`config.mk`:
```
export PLATFORM = ihp-sg13g2
export DESIGN_NAME = rca_muldiv_seq
export DESIGN_NICKNAME = d
export VERILOG_FILES = /design/src/rtl/alu_seq_pkg.sv /design/src/rtl/rca_muldiv_seq.sv
export SDC_FILE = /design/constraint.sdc
export NUM_CORES = 1
export LEC_CHECK = 0
export BUFFER_PORTS_ARGS = -buffer_cell sg13g2_buf_2
export CAP_MARGIN = 20
export CORE_MARGIN = 20
export CORE_UTILIZATION = 57
export DETAILED_ROUTE_END_ITERATION = 10
export GPL_TIMING_DRIVEN = 0
export PLACE_DENSITY = 0.83
export SLEW_MARGIN = 5
export SYNTH_ARGS = -nofsm -noshare
export SYNTH_HDL_FRONTEND = slang
export SYNTH_SLANG_ARGS = --single-unit
```
`constraint.sdc`:
```
create_clock -name clk -period 1.5 [get_ports clk]
set_input_delay 0.15 -clock clk [delete_from_list [all_inputs] [get_ports clk]]
set_output_delay 0.15 -clock clk [all_outputs]
set_load 0.05 [all_outputs]
```
`src/rtl/alu_seq_pkg.sv`:
```
// Shared definitions for the ALU16 multiply/divide sequencer: FSM states,
// operation encodings and the default iteration count.
package alu_seq_pkg;

  localparam int ITER_CNT = 16;

  localparam logic OP_MUL = 1'b0;
  localparam logic OP_DIV = 1'b1;

  typedef enum logic [2:0] {
    ST_IDLE,
    ST_MUL_ITER,
    ST_DIV_ITER,
    ST_DIV_FIX,
    ST_DONE
  } seq_state_e;

endpackage

```
`src/rtl/rca_muldiv_seq.sv`:
```
// Time-shares the ALU's single (WIDTH+1)-bit ripple-carry adder to run signed
// radix-2 Booth multiply and unsigned non-restoring divide, one add per cycle.
module rca_muldiv_seq
  import alu_seq_pkg::*;
#(
  parameter int WIDTH = ITER_CNT
) (
  input  logic             clk,
  input  logic             rst,
  input  logic             start,
  input  logic             op_div,
  input  logic [WIDTH-1:0] a,
  input  logic [WIDTH-1:0] b,
  output logic             busy,
  output logic             done,
  output logic [WIDTH-1:0] result_hi,
  output logic [WIDTH-1:0] result_lo,
  output logic             div_by_zero,
  output logic [WIDTH:0]   add_x,
  output logic [WIDTH:0]   add_y,
  output logic             add_ci,
  input  logic [WIDTH:0]   add_z
);

  localparam int CW = (WIDTH > 1) ? $clog2(WIDTH) : 1;
  localparam logic [CW-1:0] LAST = CW'(WIDTH - 1);

  seq_state_e       r_state;
  logic [WIDTH:0]   r_a;
  logic [WIDTH-1:0] r_q;
  logic             r_qm1;
  logic [WIDTH:0]   r_m;
  logic [CW-1:0]    r_cnt;
  logic             r_busy;
  logic             r_done;
  logic             r_dbz;
  logic [WIDTH-1:0] r_res_hi;
  logic [WIDTH-1:0] r_res_lo;

  logic [WIDTH:0]   w_add_x;
  logic [WIDTH:0]   w_add_y;
  logic             w_add_ci;

  // Adder operand steering; IDLE/DONE leave the adder at 0+0+0.
  always_comb begin
    w_add_x  = '0;
    w_add_y  = '0;
    w_add_ci = 1'b0;
    case (r_state)
      ST_MUL_ITER: begin
        w_add_x = r_a;
        case ({r_q[0], r_qm1})
          2'b01:   w_add_y = r_m;
          2'b10: begin
            w_add_y  = ~r_m;
            w_add_ci = 1'b1;
          end
          default: w_add_y = '0;
        endcase
      end
      ST_DIV_ITER: begin
        w_add_x = {r_a[WIDTH-1:0], r_q[WIDTH-1]};
        if (!r_a[WIDTH]) begin
          w_add_y  = ~r_m;
          w_add_ci = 1'b1;
        end else begin
          w_add_y = r_m;
        end
      end
      ST_DIV_FIX: begin
        // Negative partial remainder needs one restoring add; otherwise pass A through.
        w_add_x = r_a;
        w_add_y = r_a[WIDTH] ? r_m : '0;
      end
      default: ;
    endcase
  end

  assign add_x       = w_add_x;
  assign add_y       = w_add_y;
  assign add_ci      = w_add_ci;
  assign busy        = r_busy;
  assign done        = r_done;
  assign div_by_zero = r_dbz;
  assign result_hi   = r_res_hi;
  assign result_lo   = r_res_lo;

  always_ff @(posedge clk) begin
    if (rst) begin
      r_state  <= ST_IDLE;
      r_a      <= '0;
      r_q      <= '0;
      r_qm1    <= 1'b0;
      r_m      <= '0;
      r_cnt    <= '0;
      r_busy   <= 1'b0;
      r_done   <= 1'b0;
      r_dbz    <= 1'b0;
      r_res_hi <= '0;
      r_res_lo <= '0;
    end else begin
      case (r_state)
        ST_IDLE, ST_DONE: begin
          r_done <= 1'b0;
          if (start) begin
            r_dbz <= 1'b0;
            r_a   <= '0;
            r_q   <= a;
            r_qm1 <= 1'b0;
            r_cnt <= '0;
            r_m   <= (op_div == OP_DIV) ? {1'b0, b} : {b[WIDTH-1], b};
            if (op_div == OP_DIV && b == '0) begin
              r_state  <= ST_DONE;
              r_done   <= 1'b1;
              r_dbz    <= 1'b1;
              r_res_hi <= a;
              r_res_lo <= '1;
            end else begin
              r_state <= (op_div == OP_DIV) ? ST_DIV_ITER : ST_MUL_ITER;
              r_busy  <= 1'b1;
            end
          end else begin
            r_state <= ST_IDLE;
          end
        end
        ST_MUL_ITER: begin
          // Arithmetic shift right of {sum, Q, Qm1}.
          r_a   <= {add_z[WIDTH], add_z[WIDTH:1]};
          r_q   <= {add_z[0], r_q[WIDTH-1:1]};
          r_qm1 <= r_q[0];
          r_cnt <= r_cnt + 1'b1;
          if (r_cnt == LAST) begin
            r_state  <= ST_DONE;
            r_busy   <= 1'b0;
            r_done   <= 1'b1;
            r_res_hi <= add_z[WIDTH:1];
            r_res_lo <= {add_z[0], r_q[WIDTH-1:1]};
          end
        end
        ST_DIV_ITER: begin
          r_a   <= add_z;
          r_q   <= {r_q[WIDTH-2:0], ~add_z[WIDTH]};
          r_cnt <= r_cnt + 1'b1;
          if (r_cnt == LAST) r_state <= ST_DIV_FIX;
        end
        ST_DIV_FIX: begin
          r_a      <= add_z;
          r_state  <= ST_DONE;
          r_busy   <= 1'b0;
          r_done   <= 1'b1;
          r_res_hi <= add_z[WIDTH-1:0];
          r_res_lo <= r_q;
        end
        default: r_state <= ST_IDLE;
      endcase
    end
  end

endmodule

```
==> out/metrics.cfg, run 1 <==
[final_layout]
instances_no_fill = 1075
drive_gt1_share_pct = 28.8
antennaDiodeCount = 0
syn_to_final_growth_pct = 42.0
layout.nets = 1127
fin_util_pct = 84.0

[clocking]
insertion_delay_ns = 0.36
cts.clk_slew.worst_paths_ns = 0.04
clockRootBuffer = buf_4
cts_tree = done
htree_num_levels = 4
clk_path_buf_depth = 2
cts_buffers = 17
numClockSinks = 93

[setup_path]
end_kind = output pin
cpMaxStageDelayCell = dfrbpq_2
cp-start-kind = flop
rrSetupSlack_ns = -0.14
crit_family = buffers and inverters
cp_common_cell = buf_16
crit_fanout = 8
critPathKind = flop to output pin
cpPeakStageDelay_ns = 0.21
rr_startpoint = r_state[0]
arrival_ns = 1.61
crit_required_ns = 1.35
crit_path_start = r_state[0]
worstRegToRegCells = 12
crit_chain = buf_16 -> nand2b_1 -> nor2_2 -> a22oi_1 -> buf_2 -> buf_8 -> buf_16 -> buf_16 -> o21ai_1 -> buf_4
crit_cells = 10
rr_endpoint = result_lo[10]
critPathCapture = add_y[9]
cp_num_buf_inv = 6

[logic_synthesis]
synth_cell_type_count = 36
ys_top_cells_by_area = dfrbpq_1, a21oi_1, nand2_1
synth_most_common_cell = nand2_1
synth_warnings = 1
syn_area_um2 = 10700
synth_top_cell_by_area = dfrbpq_1
yosysSeqAreaShare_pct = 42.7
syn_inst = 715
netlist.area_leader.share_pct = 42.7
avgSynthCellArea_um2 = 14.9
synth-seq-cells = 93
synthFlopType = dfrbpq_1
synthTopCellsByCount = nand2_1, a21oi_1, dfrbpq_1

[sta]
drv_fanout = 1
rsz0062_at_grt = yes
hold_viol_final = 0
fin_crit_ns = 1.76
setup_ws_ns = -0.257
worst_pin_slew_ns = 0.294
finalClockSkew_ns = 0.0194
setup_viol = 100
finalCritPeriodShare_pct = 117
timing.hold.ws_ns = 0.0594
max_slew_margin_pct = 88.3
tns_ns = -9.40
max_freq_mhz = 569
slew_violations = 0

[placed_design]
portBuffers = 122
placed_cells = 994
routabilityCongestion = 0.569
dp_hpwl_mm = 23.0

[global_route]
grt.total_usage_pct = 13.1
grt_max_degree = 17
grt_pass1_wl_mm = 46.2
antenna_found_initial = 0
gr-total-overflow = 0
grt_pass1_vias = 6504

[drt]
metal2_length_mm = 15.9
vias = 7494
drc = 0
via_per_inst = 6.97
antenna_left = 0
metal3WireLength_mm = 14.8
metal4_length_mm = 5.54
dr.pass1.iters = 5
drtIter0Drc = 874
drt-total-wl_mm = 36.5
wl_per_cell_um = 33.9

[floorplan]
start_util_pct = 59.1
chipWidth_um = 177
io_pins = 123
tap-cell-count = 0
dieArea_um2 = 31300
die_h_um = 177
num_rows = 35
core_um2 = 18000

[power_and_ir_drop]
p_total_mw = 7.45
power.density_nw_per_um2 = 492
irDropWorstVdd_mv = 12.5
leakage_nw = 334

[hold_path]
hold_path.class = input port to flop

[status]
status = finished with violations
violations = max-fanout violations, negative setup slack

[flow_run]
maxCapViolations = 0

## worst min-delay path by stage
stage                      start      endpoint  slack [ns]  depth (start not counted)
floorplan                   b[0]        r_m[0]        0.26                          2
global placement    result_lo[7]  result_lo[7]        0.28                          2
detailed placement  result_lo[2]  result_lo[2]        0.29                          2
CTS                          rst        r_q[0]        0.03                          3
global route                 rst    r_state[2]        0.04                          4
finish                       rst    r_state[2]        0.06                          4
## state kept, by name (all words and copies together), names as in the netlist
register,cells
busy,1
div_by_zero,1
done,1
r_a,17
r_cnt,4
r_m,17
r_q,16
r_qm1,1
r_state,3
result_hi,16
result_lo,16
## routing by layer
layer   track usage [%]  share of wire (%)  vias to the layer above
Metal3             20.2                 41                      839
Metal4             1.33                 15                       48
Metal5                0               0.72                        -
Metal2             32.6                 44                     3413
Metal1                -                  -                     3194
## repair_timing
action	4_1_cts	5_1_grt
endpoints found under the setup margin	92	114
pin swaps	11	73
gates resized for setup	96	126
setup buffers	20	35
endpoints found under the hold margin	16	0
hold buffers	16	0
## worst min-delay path, delay by kind of cell
| family | cells | cell delay, ns |
|---|---|---|
| buffers and inverters | 2 | 0.14 |
| AO/OA/AOI/OAI | 2 | 0.09 |
## cell usage in the layout (no fill, tap or decap), types with 2 or more instances in the layout
cell	count
nand2_2	14
nor2b_1	22
nand2_1	99
tiehi	93
nor2_2	7
nor3_1	18
nor2_1	19
a21o_1	18
a221oi_1	15
inv_1	38
nor3_2	6
buf_16	8
nand3b_1	7
dlygate4sd3_1	16
nor4_2	16
nand2b_1	4
buf_4	39
buf_2	121
a22oi_1	33
nand4_1	3
buf_1	81
buf_8	72
o21ai_1	77
and2_1	2
and3_1	2
dfrbpq_1	90
inv_2	2
a21oi_2	17
nor4_1	4
nand3_1	35
dfrbpq_2	3
a21oi_1	84
## cell families (layout without fill, tap and decap cells)
| family | Yosys count | count (layout) | share of synthesized area [%] |
|---|---|---|---|
| simple gates | 263 | 263 | 22.5 |
| compound gates | 244 | 244 | 22.8 |
| buf+inv | 112 | 380 | 11.7 |
| flops | 93 | 93 | 42.7 |
| other cells | 1 | 93 | 0.0681 |
| xor+xnor | 1 | 1 | 0.136 |
| mux | 1 | 1 | 0.170 |
## per-stage QoR
| stage | setup WS, ns | cell area, µm² |
|---|---|---|
| after floorplan | 0.161 | 11300 |
| after global placement | 0.172 | 12400 |
| after detailed placement | -0.308 | 12900 |
| after CTS | -0.148 | 14300 |
| after global routing | -0.334 | 15100 |
| final | -0.257 | 15100 |
## final cells by class
cell class	count	area (µm²)
tie cells	93	675
plain buffers	68	1080
clock buffers	17	392
inverters	38	223
repair buffers	254	3130
fillers	606	2890
flip-flops and latches	93	4560
multi-input cells	509	5060
clock inverters	3	16.3
## power by group
part | total (mW) | internal (mW) | switching (mW)
sequential | 3.79 | 3.66 | 0.136
clock | 1.53 | 0.814 | 0.719
combinational | 2.13 | 0.902 | 1.22
total | 7.45 | 5.37 | 2.08
Power figures use the tool's default switching activity.
==> run 2, diff against run 1 <==
- ABC_AREA: not set -> 1
- CORE_MARGIN: 20 -> 35
- CORE_UTILIZATION: 57 -> 56
- PLACE_DENSITY: 0.83 -> 0.82
==> run 2 against run 1 <==
Compared with the run above:
- the flow still finishes with violations (max-fanout violations, negative setup slack)
- combinational power is 35% higher
- sequential power is 8.2% higher
- clock skew is 0.0086 ns lower
- synthesized cell count is 1.7% higher
- register-to-register slack worse by 0.26 ns
- non-clock buffer count is 24 lower
- hold slack worse by 0.034 ns
- power is 14% higher
- critical path depth is 3 higher
- global-route usage is 3.8 points lower
==> out/metrics.cfg, run 2 <==
[hold_path]
worstHoldStart = b[0]
whs_path_depth = 3
hold_path.class = input port to flop
min_to = r_m[0]

[power_and_ir_drop]
netSwitchingPower_mw = 2.66
irDropWorstVdd_mv = 7.11
share_comb_of_total_power_pct = 34.0
leakage_nw = 302
seq_power_share_pct = 48.3
power.density_nw_per_um2 = 587
p_clk_share_pct = 17.7
p_sw_share_pct = 31.3
internal_power_mw = 5.82

[final_layout]
layout.nets = 1134
instances_no_fill = 1082
layout_common_cells = buf_2, o21ai_1, tiehi
mostFrequentLayoutCell = buf_2
reg_top3 = r_a (17), r_m (17)
fin_util_pct = 84.2
n_fill_cell = 612
antennaDiodeCount = 0
drive_gt1_share_pct = 29.2
syn_to_final_growth_pct = 43.9

[sta]
finalCritPeriodShare_pct = 127
max_slew_margin_pct = 89.2
rsz0062_at_grt = yes
fin_crit_ns = 1.91
hold_viol_final = 0
slew_violations = 0
drv_fanout = 1
setup_viol = 66
finalClockSkew_ns = 0.0107
max_freq_mhz = 523
setup_ws_ns = -0.411
worst_pin_slew_ns = 0.271

[global_route]
antenna_found_initial = 0
grt_max_degree = 17
gr-total-overflow = 0
grt_pass1_wl_mm = 44.2
grt_pass1_vias = 6237
grt.total_usage_pct = 9.28

[setup_path]
end_kind = output pin
crit_required_ns = 1.35
crit_fanout = 8
arrival_ns = 1.76
rr_startpoint = r_state[0]
worstRegToRegCells = 22
critPathKind = flop to output pin
cp-start-kind = flop
rr_endpoint = result_hi[0]
rrSetupSlack_ns = -0.40

[logic_synthesis]
syn_area_um2 = 10000
synthTopCellsByCount = nand2_1, o21ai_1, nor2_1
synth_most_common_cell = nand2_1
yosysSeqAreaShare_pct = 45.4
syn_inst = 727
ys_top_cells_by_area = dfrbpq_1, o21ai_1, nand2_1
netlist.area_leader.share_pct = 45.4
avgSynthCellArea_um2 = 13.8
synth_warnings = 1
synthFlopType = dfrbpq_1
synth_top_cell_by_area = dfrbpq_1
synth_cell_type_count = 24
synth-seq-cells = 93

[placed_design]
portBuffers = 121
placed_cells = 994
dp_hpwl_mm = 22.8
routabilityCongestion = 0.573

[flow_run]
maxCapViolations = 0

[drt]
drt-total-wl_mm = 34.4
antenna_left = 0
wl_per_cell_um = 31.8
via_per_inst = 6.43
dr.pass1.iters = 5
drc = 0
drtIter0Drc = 766
vias = 6953

[floorplan]
tap-cell-count = 0
start_util_pct = 58.5
num_rows = 34
core_um2 = 17100
io_pins = 123
chipWidth_um = 204
die_h_um = 204
dieArea_um2 = 41600

[clocking]
cts.clk_slew.worst_paths_ns = 0.04
cts_buffers = 17
insertion_delay_ns = 0.35
cts_tree = done
htree_num_levels = 4
clockRootBuffer = buf_4
numClockSinks = 93
clk_path_buf_depth = 2

[status]
status = finished with violations
violations = max-fanout violations, negative setup slack

[run 2: changes by cell type after synthesis, moves of 8 or more]
| cell | previous run | this run |
|---|---|---|
| buf_2 | 22 | 12 |
| a22oi_1 | 33 | 16 |
| nand2_1 | 112 | 104 |
| inv_1 | 38 | 65 |
| nor2_1 | 24 | 96 |
| a21o_1 | 18 | 0 |
| nor4_2 | 15 | 0 |
| buf_8 | 18 | 9 |
| o21ai_1 | 77 | 100 |
| a21oi_1 | 99 | 79 |
[run 2: layer usage]
layer	wire length (µm)	global-route usage, %
Metal2	15200	21.3
Metal3	14700	15.1
Metal4	4370	1.38
Metal5	150	0.116
[run 2: logic make-up (layout without fill, tap and decap cells)]
family	Yosys count	in the layout	synth area share, %
simple gates	288	288	22.7
other cells	1	93	0.0723
flops	93	93	45.4
compound gates	218	218	21.2
buf+inv	127	390	10.6
[run 2: per-stage QoR]
step | setup slack, ns | total power [mW] | cell area, µm² | setup TNS [ns] | hold slack (ns)
after CTS | -0.261 | 7.99 | 13400 | -6.34 | 0.00127
after global routing | -0.486 | 8.75 | 14400 | -14.51 | -0.0157
after floorplan | 0.0990 | 5.53 | 10700 | 0 | 0.260
after global placement | 0.0999 | 6.14 | 11800 | 0 | 0.277
after detailed placement | -0.417 | 6.30 | 12200 | -14.34 | 0.278
final | -0.411 | 8.48 | 14400 | -9.21 | 0.0259
[run 2: area by class of cell]
type / count / area (µm²) / area share [%]
Buffer: 53 / 809 / 5.60
Clock buffer: 17 / 392 / 2.71
Clock inverter: 3 / 16.3 / 0.113
Tie cell: 93 / 675 / 4.67
Timing Repair Buffer: 245 / 2840 / 19.7
Inverter: 72 / 445 / 3.08
Sequential cell: 93 / 4560 / 31.6
Multi-Input combinational cell: 506 / 4700 / 32.5
[run 2: critical path, stage by stage, from the launching register on]
cell and delay (ns):
dfrbpq_2 0.21, inv_4 0.04, nor2_2 0.09, buf_8 0.10
nand2_2 0.05, buf_2 0.09, nor2_2 0.08, a22oi_1 0.11
buf_2 0.13, buf_8 0.09, buf_16 0.07, buf_16 0.07
o21ai_1 0.11, buf_4 0.17
[run 2: repair_timing]
| action | in CTS | in global routing |
|---|---|---|
| cloned | 0 | 0 |
| setup buffers | 56 | 25 |
| gates resized for setup | 91 | 134 |
| hold buffers | 2 | 5 |
| setup endpoints to repair | 106 | 105 |
| endpoints found under the hold margin | 3 | 5 |
| pin swaps | 8 | 30 |
[run 2: how the worst max path moves through the flow]
stage | startpoint | end | cells past startpoint
6_report | r_state[0] | add_y[14] | 13
5_1_grt | r_state[0] | add_y[14] | 13
4_1_cts | r_state[0] | add_y[13] | 14
3_5_place_dp | r_state[0] | add_y[13] | 13
3_3_place_gp | r_state[0] | add_y[10] | 12
2_1_floorplan | r_state[0] | add_y[10] | 9
[run 2: power by group through the flow]
stage                     Clock (mW)  Sequential, mW  Combinational [mW]
after floorplan                    0            4.28                1.25
after global placement             0            4.08                2.05
after detailed placement           0            4.10                2.20
after CTS                       1.48            4.06                2.44
after global routing            1.60            4.12                3.04
final                           1.51            4.10                2.88
==> run 3, diff against run 2 <==
- CORE_MARGIN: 35 -> 22
- CORE_UTILIZATION: 56 -> 60
- PLACE_DENSITY: 0.82 -> 0.87
- clock period: 1.5 -> 2.5 ns (I/O delays scaled with it)
==> run 3 against run 2 <==
Compared with the run above:
- the flow finishes with violations (max-fanout violations)
- final area fell by 13%
- sequential share of layout area rose by 4.5 points
- clock-buffer cell count is the same
- combinational power is 54% lower
- die area fell by 28%
- non-clock buffer count decreased by 67
==> out/metrics.cfg, run 3 (same netlist as run 2, synthesis figures left out) <==
[drt]
metal3WireLength_mm = 11.0
via_per_inst = 5.89
dr.max_layer_used = Metal5
drt-total-wl_mm = 25.7
wl_per_cell_um = 25.3
dr.pass1.iters = 5
metal2_length_mm = 12.7
drc = 0
vias = 5979
metal4_length_mm = 1.82
antenna_left = 0
drtIter0Drc = 635

[setup_path]
cp-start-kind = flop
end_kind = output pin
critPathKind = flop to output pin
crit_required_ns = 2.25
arrival_ns = 1.99
crit_fanout = 8

[placed_design]
dp_hpwl_mm = 21.1
routabilityCongestion = 0.574
placed_area_um2 = 12200
portBuffers = 121

[global_route]
gr-total-overflow = 0
grt_pass1_vias = 5798
antenna_found_initial = 0
grt_pass1_wl_mm = 39.4
grt.total_usage_pct = 11.5
grt_max_degree = 17

[status]
violations = max-fanout violations
status = finished with violations

[power_and_ir_drop]
power.density_nw_per_um2 = 367
p_total_mw = 4.63
leakage_nw = 317
irDropWorstVdd_mv = 6.31

[floorplan]
io_pins = 123
die_h_um = 173
tap-cell-count = 0
core_um2 = 16600
chipWidth_um = 173
dieArea_um2 = 30000
num_rows = 34
start_util_pct = 60.5

[sta]
finalClockSkew_ns = 0.00601
rsz0062_at_grt = no
max_freq_mhz = 447
fin_crit_ns = 2.24
hold_viol_final = 0
drv_fanout = 1
setup_viol = 0
tns_ns = 0
timing.hold.ws_ns = 0.101
slew_violations = 0
max_slew_margin_pct = 89.9
worst_pin_slew_ns = 0.253
finalCritPeriodShare_pct = 89.5

[clocking]
cts_tree = done
cts_buffers = 17
clk_path_buf_depth = 2
cts.clk_slew.worst_paths_ns = 0.04
htree_num_levels = 4
ctsHoldBuffers = 0
clockRootBuffer = buf_4
insertion_delay_ns = 0.34
numClockSinks = 93

[final_layout]
layout.nets = 1067
mostFrequentLayoutCell = buf_2
reg_top3 = r_a (17), r_m (17)
syn_to_final_growth_pct = 25.7
design_area_um2 = 12600
layout_common_cells = buf_2, nand2_1, o21ai_1
drive_gt1_share_pct = 18.8
antennaDiodeCount = 0

[hold_path]
hold_path.class = input port to flop

[flow_run]
maxCapViolations = 0

run 3: changes by cell type in the layout (fill, tap and decap cells not counted), sizes merged:
| cell | previous run | this run |
|---|---|---|
| buf | 308 | 248 |
| dlygate4sd3 | 7 | 0 |
run 3: worst paths after layout:
path,from,to,slack [ns],depth (start not counted)
max,r_state[0],add_y[9],0.26,13
min,b[15],r_m[15],0.10,3
max reg2reg,r_state[0],result_lo[13],0.67,14
min reg2reg,result_lo[12],result_lo[12],0.28,2
run 3: stage by stage:
step,instances,utilization (%),setup WS [ns]
global route,1015,76.0,0.0826
floorplan,819,-,0.999
CTS,1014,75.9,0.108
detailed placement,994,73.5,0.489
global placement,940,71.1,0.997
finish,1015,76.0,0.262
run 3: per-layer routing:
layer,vias to the layer above,global-route usage (%)
Metal5,-,0
Metal4,8,0.180
Metal3,323,17.3
Metal2,2651,30.2
Metal1,2997,-
run 3: layout make-up:
cell class	count	area, µm²
multi-input combinational	506	4410
inverter	72	412
clock inverter	3	16.3
buffer	55	655
clock buffer	17	392
fill	804	3980
tie	93	675
sequential	93	4560
timing repair buffer	176	1500
run 3: critical path, cell delays in order, from the launching register on:
cell      delay (ns)
dfrbpq_1        0.23
inv_2           0.05
nor2_2          0.05
buf_4           0.09
buf_2           0.13
nand2_2         0.10
nor2_1          0.09
a22oi_1         0.07
buf_2           0.09
buf_1           0.16
buf_4           0.12
buf_1           0.15
o21ai_1         0.12
buf_2           0.17
run 3: timing repair:
item,CTS,global route
setup buffers,0,1
gates resized for setup,0,1
setup endpoints to repair,0,7
run 3: where the power goes:
part	internal [mW]	switching, mW
Clock	0.487	0.380
Combinational	0.432	0.891
Sequential	2.33	0.109
